==> src/rtl/bf_ctl_pkg.sv <==
// ---------------------------------------------------------------------------
// bf_ctl_pkg
// Shared types and helpers for the butterfly load/compute sequencer.
//   bf_state_t      : sequencer FSM states (IDLE, LOAD, COMP, OUT)
//   RADIX_LOG2_MAX  : largest supported log2 radix (radix-8)
//   onehot_ld()     : turns a sample phase into a one-hot load strobe vector
// ---------------------------------------------------------------------------
package bf_ctl_pkg;

  localparam int RADIX_LOG2_MAX = 3;
  localparam int RADIX_MAX      = 1 << RADIX_LOG2_MAX;

  typedef enum logic [1:0] {
    IDLE = 2'd0,
    LOAD = 2'd1,
    COMP = 2'd2,
    OUT  = 2'd3
  } bf_state_t;

  // Widest possible strobe vector; callers truncate to their own radix.
  function automatic logic [RADIX_MAX-1:0] onehot_ld(input logic [RADIX_LOG2_MAX-1:0] phase);
    onehot_ld = RADIX_MAX'(1) << phase;
  endfunction

endpackage

==> src/rtl/bf_phase_cnt.sv <==
// ---------------------------------------------------------------------------
// bf_phase_cnt
// Wrapping sample-phase counter for one butterfly group.
// Ports:
//   clk, rst : clock and synchronous active-high reset
//   inc      : advance the phase by one (one accepted sample)
//   limit    : highest phase of the group; the counter wraps to 0 after it
//   phase    : current phase (index of the next sample to load)
//   last     : phase equals limit, i.e. the next accept completes the group
// ---------------------------------------------------------------------------
module bf_phase_cnt #(
  parameter int W = 2
) (
  input  logic         clk,
  input  logic         rst,
  input  logic         inc,
  input  logic [W-1:0] limit,
  output logic [W-1:0] phase,
  output logic         last
);

  logic [W-1:0] phase_q;
  logic [W-1:0] phase_d;

  assign last  = (phase_q == limit);
  assign phase = phase_q;

  // Next phase: hold unless a sample is taken, wrap after the group's last one.
  always_comb begin
    phase_d = phase_q;
    if (inc) begin
      phase_d = last ? '0 : phase_q + W'(1);
    end
  end

  always_ff @(posedge clk) begin
    if (rst) begin
      phase_q <= '0;
    end else begin
      phase_q <= phase_d;
    end
  end

endmodule

==> src/rtl/bf_seq_ctl.sv <==
// ---------------------------------------------------------------------------
// bf_seq_ctl
// Load/compute sequencer for a radix-2^RADIX_LOG2 butterfly unit. Collects
// RADIX samples per group (valid/ready), strobes one sample register per
// accepted sample, fires the butterfly for one cycle, then holds the result
// until the consumer takes it. A frame is frame_len groups (0 = 2**GRP_W).
// Ports:
//   clk, rst      : clock, synchronous active-high reset
//   start         : begin a frame (only looked at while idle)
//   frame_len     : groups per frame, captured with start
//   r2_mode       : (only with BF_SEQ_CTL_MODE_SEL_EN) captured with start;
//                   high forces two samples per group
//   in_valid/in_ready   : sample input handshake
//   ld            : one-hot sample register load strobe, only on an accept
//   by_pass       : low for the single butterfly compute cycle
//   out_valid/out_ready : result handshake
//   grp_cnt       : index of the group being loaded
//   busy          : frame in progress
//   frame_done    : one-cycle pulse after the last result is taken
// Optional feature macro: BF_SEQ_CTL_MODE_SEL_EN
// ---------------------------------------------------------------------------
module bf_seq_ctl
  import bf_ctl_pkg::*;
#(
  parameter int RADIX_LOG2 = 2,
  parameter int GRP_W      = 8
) (
  input  logic                       clk,
  input  logic                       rst,
  input  logic                       start,
  input  logic [GRP_W-1:0]           frame_len,
`ifdef BF_SEQ_CTL_MODE_SEL_EN
  input  logic                       r2_mode,
`endif
  input  logic                       in_valid,
  output logic                       in_ready,
  output logic [(1<<RADIX_LOG2)-1:0] ld,
  output logic                       by_pass,
  output logic                       out_valid,
  input  logic                       out_ready,
  output logic [GRP_W-1:0]           grp_cnt,
  output logic                       busy,
  output logic                       frame_done
);

  localparam int RADIX = 1 << RADIX_LOG2;
  localparam int PW    = RADIX_LOG2;

  bf_state_t        state_q, state_d;
  logic [GRP_W-1:0] grp_q, grp_d;
  logic [GRP_W-1:0] len_q, len_d;
  logic             done_q, done_d;
  logic [PW-1:0]    phase;
  logic [PW-1:0]    limit;
  logic             phase_last;
  logic             accept;
  logic             last_grp;

  assign accept = in_valid & in_ready;

  // len_q == 0 wraps to all-ones here, which is exactly the last index of a
  // full 2**GRP_W group frame.
  assign last_grp = (grp_q == len_q - GRP_W'(1));

`ifdef BF_SEQ_CTL_MODE_SEL_EN
  logic r2_q, r2_d;
  assign limit = r2_q ? PW'(1) : PW'(RADIX - 1);
`else
  assign limit = PW'(RADIX - 1);
`endif

  bf_phase_cnt #(
    .W(PW)
  ) u_phase (
    .clk  (clk),
    .rst  (rst),
    .inc  (accept),
    .limit(limit),
    .phase(phase),
    .last (phase_last)
  );

  // Strobe is derived combinationally from the accept so the sample register
  // captures the same cycle the handshake completes.
  assign ld = accept ? RADIX'(onehot_ld(RADIX_LOG2_MAX'(phase))) : '0;

  assign busy       = (state_q != IDLE);
  assign grp_cnt    = grp_q;
  assign frame_done = done_q;

  // Next-state and handshake outputs. In OUT the next group's sample 0 may be
  // taken in the same cycle as the result handshake, but never on the last
  // group since the frame is ending.
  always_comb begin
    state_d   = state_q;
    grp_d     = grp_q;
    len_d     = len_q;
    done_d    = 1'b0;
    in_ready  = 1'b0;
    by_pass   = 1'b1;
    out_valid = 1'b0;
`ifdef BF_SEQ_CTL_MODE_SEL_EN
    r2_d      = r2_q;
`endif
    case (state_q)
      IDLE: begin
        if (start) begin
          state_d = LOAD;
          grp_d   = '0;
          len_d   = frame_len;
`ifdef BF_SEQ_CTL_MODE_SEL_EN
          r2_d    = r2_mode;
`endif
        end
      end
      LOAD: begin
        in_ready = 1'b1;
        if (accept && phase_last) begin
          state_d = COMP;
        end
      end
      COMP: begin
        by_pass = 1'b0;
        state_d = OUT;
      end
      OUT: begin
        out_valid = 1'b1;
        in_ready  = out_ready & ~last_grp;
        if (out_ready) begin
          if (last_grp) begin
            state_d = IDLE;
            done_d  = 1'b1;
            grp_d   = '0;
          end else begin
            state_d = LOAD;
            grp_d   = grp_q + GRP_W'(1);
          end
        end
      end
      default: state_d = IDLE;
    endcase
  end

  always_ff @(posedge clk) begin
    if (rst) begin
      state_q <= IDLE;
      grp_q   <= '0;
      len_q   <= '0;
      done_q  <= 1'b0;
`ifdef BF_SEQ_CTL_MODE_SEL_EN
      r2_q    <= 1'b0;
`endif
    end else begin
      state_q <= state_d;
      grp_q   <= grp_d;
      len_q   <= len_d;
      done_q  <= done_d;
`ifdef BF_SEQ_CTL_MODE_SEL_EN
      r2_q    <= r2_d;
`endif
    end
  end

endmodule
==> config.mk <==
export PLATFORM = ihp-sg13g2
export DESIGN_NAME = bf_seq_ctl
export DESIGN_NICKNAME = d
export VERILOG_FILES = /design/src/rtl/bf_ctl_pkg.sv /design/src/rtl/bf_phase_cnt.sv /design/src/rtl/bf_seq_ctl.sv
export SDC_FILE = /design/constraint.sdc
export NUM_CORES = 1
export LEC_CHECK = 0
export ABC_AREA = 1
export BUFFER_PORTS_ARGS = -buffer_cell sg13g2_buf_2
export CORE_MARGIN = 18
export CORE_UTILIZATION = 58
export CTS_CLUSTER_SIZE = 6
export DETAILED_ROUTE_END_ITERATION = 8
export GPL_TIMING_DRIVEN = 0
export PLACE_DENSITY_LB_ADDON = 0.3
export SLEW_MARGIN = 20
export SYNTH_ARGS = -nofsm -noshare
export SYNTH_HDL_FRONTEND = slang
export SYNTH_HIERARCHICAL = 1
export SYNTH_SLANG_ARGS = --single-unit
==> constraint.sdc <==
create_clock -name clk -period 4 [get_ports clk]
set_input_delay 0.6 -clock clk [delete_from_list [all_inputs] [get_ports clk]]
set_output_delay 0.6 -clock clk [all_outputs]
set_load 0.02 [all_outputs]
==> run summary <==
Avg Inst Size Synth - 13.7 um2
Detailed-route wire length - 4.35 mm
TritonCTS buffer count - 5
Slew headroom - 92.4%
Clk_skew - 12.4 ps
Largest net degree at the start of global routing - 9
Initial antenna violation count - 0
Synth unique cells - 24
Fmax achieved - 0.447 GHz
First-pass DRT Iterations - 4
Per-cell routed wire length - 19.0 um
ANT cells - 0
Die ar. - 9790 um2
Number of global-route vias before repair - 1197
Core Rows - 16
Starting DRT DRC Count - 72
IO buf count - 29
Htree depth - 2
Remaining Overflow, GRT - 0
Leak - 75.9 nW
Cell area after synthesis - 2300 um2
Chip height - 98.9 um
# setup viols final - 0
CTS tree - built
# Post-CTS Setup Buffers - 0
Cell Chain, Critical Path - nor2_2, nand3_1, nor2_1, nand2_1, nand2_1, xnor2_1, nor2_1, nand2_1, nand2_1, nand2_2, nand3_1, nor2b_1, buf_2
Setup TNS - 0 ps
Worst-path clk slew - 70 ps
Metal3 wire len - 1.79 mm
CP max stage cell - dfrbpq_1
Synth Instances - 168
Vias - 1177
CP most frequent cell - nand2_1
Crit end category - output port
Final hold violations - 0
CP max FO - 4
CTS Hold Bufs - 0
Min Tclk post-route - 2240 ps
Area growth syn-to-layout - 21.7%
GRT Total Usage - 6.73%
YS warnings - 4
CP startpoint kind - register
Metal4 wire length - 139 um
Seq/Total Area, Yosys - 44.8%
Final Cycle Share - 55.9%
Worst path arrival time - 1640 ps
# IOs - 30
Path category of the worst min-delay check - register to register
# Taps - 0
Worst-Skew Late Latency - 200 ps
Final GP Congestion - 0.527
Sinks on Clock Net - 21
WS Path Type - register to output port
Max Root-Sink Buffers - 2
First-pass GRT wire length - 7.19 mm
CTS resizes - 0
CTS root buf - buf_2
Final HPWL DP - 3.68 mm
CP required - 3400 ps
Nets - 241
Setup ws final - 1760 ps
Post-route DRC - 0
Max-slew violations - 0
Wire length on Metal2 - 2.42 mm
Core Area - 3770 um2
Power Density - 165 nW/um2
Starting Density - 60.9%
Outcome - finished clean
RSZ-0062 raised after global routing - no
Leading register cell type out of synthesis - dfrbpq_1
Tightest Pin Transition - 191 ps
Max VDD drop - 1.84 mV
Critical path's largest stage delay - 220 ps
Setup WS pre-CTS - 2000 ps
Max_cap viols - 0
DRT antenna net count - 0
Fraction of layout instances using a drive strength above 1 - 19.2%
Die width - 98.9 um
Max-fanout violation count - 0
Vias per Instance - 5.14
#FFs+latches synth - 21
-- cell families after synthesis --
logic type | count (synthesis) | synth area share (%)
AND/OR/NAND/NOR | 85 | 31.7
AO/OA/AOI/OAI | 24 | 9.48
buffers and inverters | 24 | 5.85
flip-flops | 21 | 44.8
XOR/XNOR | 12 | 7.58
other | 2 | 0.632
-- registers in the layout, summed over array words and instances, names as in the netlist --
signal,cells
frame_done,1
grp_cnt,8
len_q,8
state_q,2
u_phase/phase,2
-- power breakdown --
part           switching [W]  internal [W]
Combinational      0.0000512     0.0000310
Sequential        0.00000672      0.000298
Clock              0.0000475     0.0000273
-- worst max-delay path, delay by kind of cell, from the launching register on --
| family | cells | cell delay, ps |
|---|---|---|
| buffers and inverters | 1 | 120 |
| and+or+nand+nor | 11 | 1030 |
| xor gates and xnor gates | 1 | 90 |
| DFF | 1 | 220 |
-- layout make-up --
type	count	area, um2
inverter	22	120
timing repair buffer	31	278
sequential	21	1030
tie	24	174
clock inverter	3	16.3
clock buffer	5	45.4
buffer	2	14.5
multi-input combinational	121	1120
fill	171	978
-- metal layers --
metal,GRT usage [%],part of all wire [%],up-vias
Metal5,0,0,-
Metal4,0.206,3.2,0
Metal3,9.62,41,30
Metal2,18.2,56,507
Metal1,-,-,640
-- path summary, 6_finish.rpt --
path            start                to  slack (ps)  cells past startpoint
max          len_q[1]             ld[1]        1760                     13
min          len_q[6]          len_q[6]         320                      2
max reg2reg  len_q[1]  u_phase/phase[0]        2340                     14
min reg2reg  len_q[6]          len_q[6]         320                      2
-- Yosys cell counts, types with 2 or more instances --
master    instances  area (um2)
nor2_1           14         102
nand4_1           2        21.8
o21ai_1          11        99.8
nand2_2           5        54.4
tiehi             2        14.5
inv_1            22         120
xor2_1            2        29.0
nor3_1            2        18.1
xnor2_1          10         145
nor2_2            2        21.8
buf_1             2        14.5
nand3_1          10        90.7
a21oi_1          13         118
dfrbpq_1         21        1030
nand2b_1          8        72.6
nand2_1          31         225
nor2b_1           4        36.3
-- through the flow --
| stage | std cells | total power, W | area, um2 | hold slack, ps | util (%) |
|---|---|---|---|---|---|
| floorplan | 190 | 0.000367 | 2460 | 275 | - |
| global placement | 219 | 0.000384 | 2720 | 291 | 72.1 |
| detailed placement | 221 | 0.000391 | 2730 | 301 | 72.5 |
| CTS | 229 | 0.000462 | 2800 | 319 | 74.1 |
| global route | 229 | 0.000482 | 2800 | 348 | 74.1 |
| finish | 229 | 0.000462 | 2800 | 316 | 74.1 |
-- cell usage in the layout, fill, tap and decap left out --
cell type	instances
buf_2	34
nand2_1	31
inv_1	25
tiehi	24
dfrbpq_1	21
nor2_1	14
a21oi_1	13
o21ai_1	11
nand3_1	10
xnor2_1	10
nand2b_1	8
nand2_2	5
nor2b_1	4
buf_1	4
nor2_2	2
nand4_1	2
xor2_1	2
nor3_1	2
and2_1	1
nor4_1	1
nand2b_2	1
nor3_2	1
and3_1	1
or2_1	1
nor2b_2	1
(Power assumes the default switching activity.)
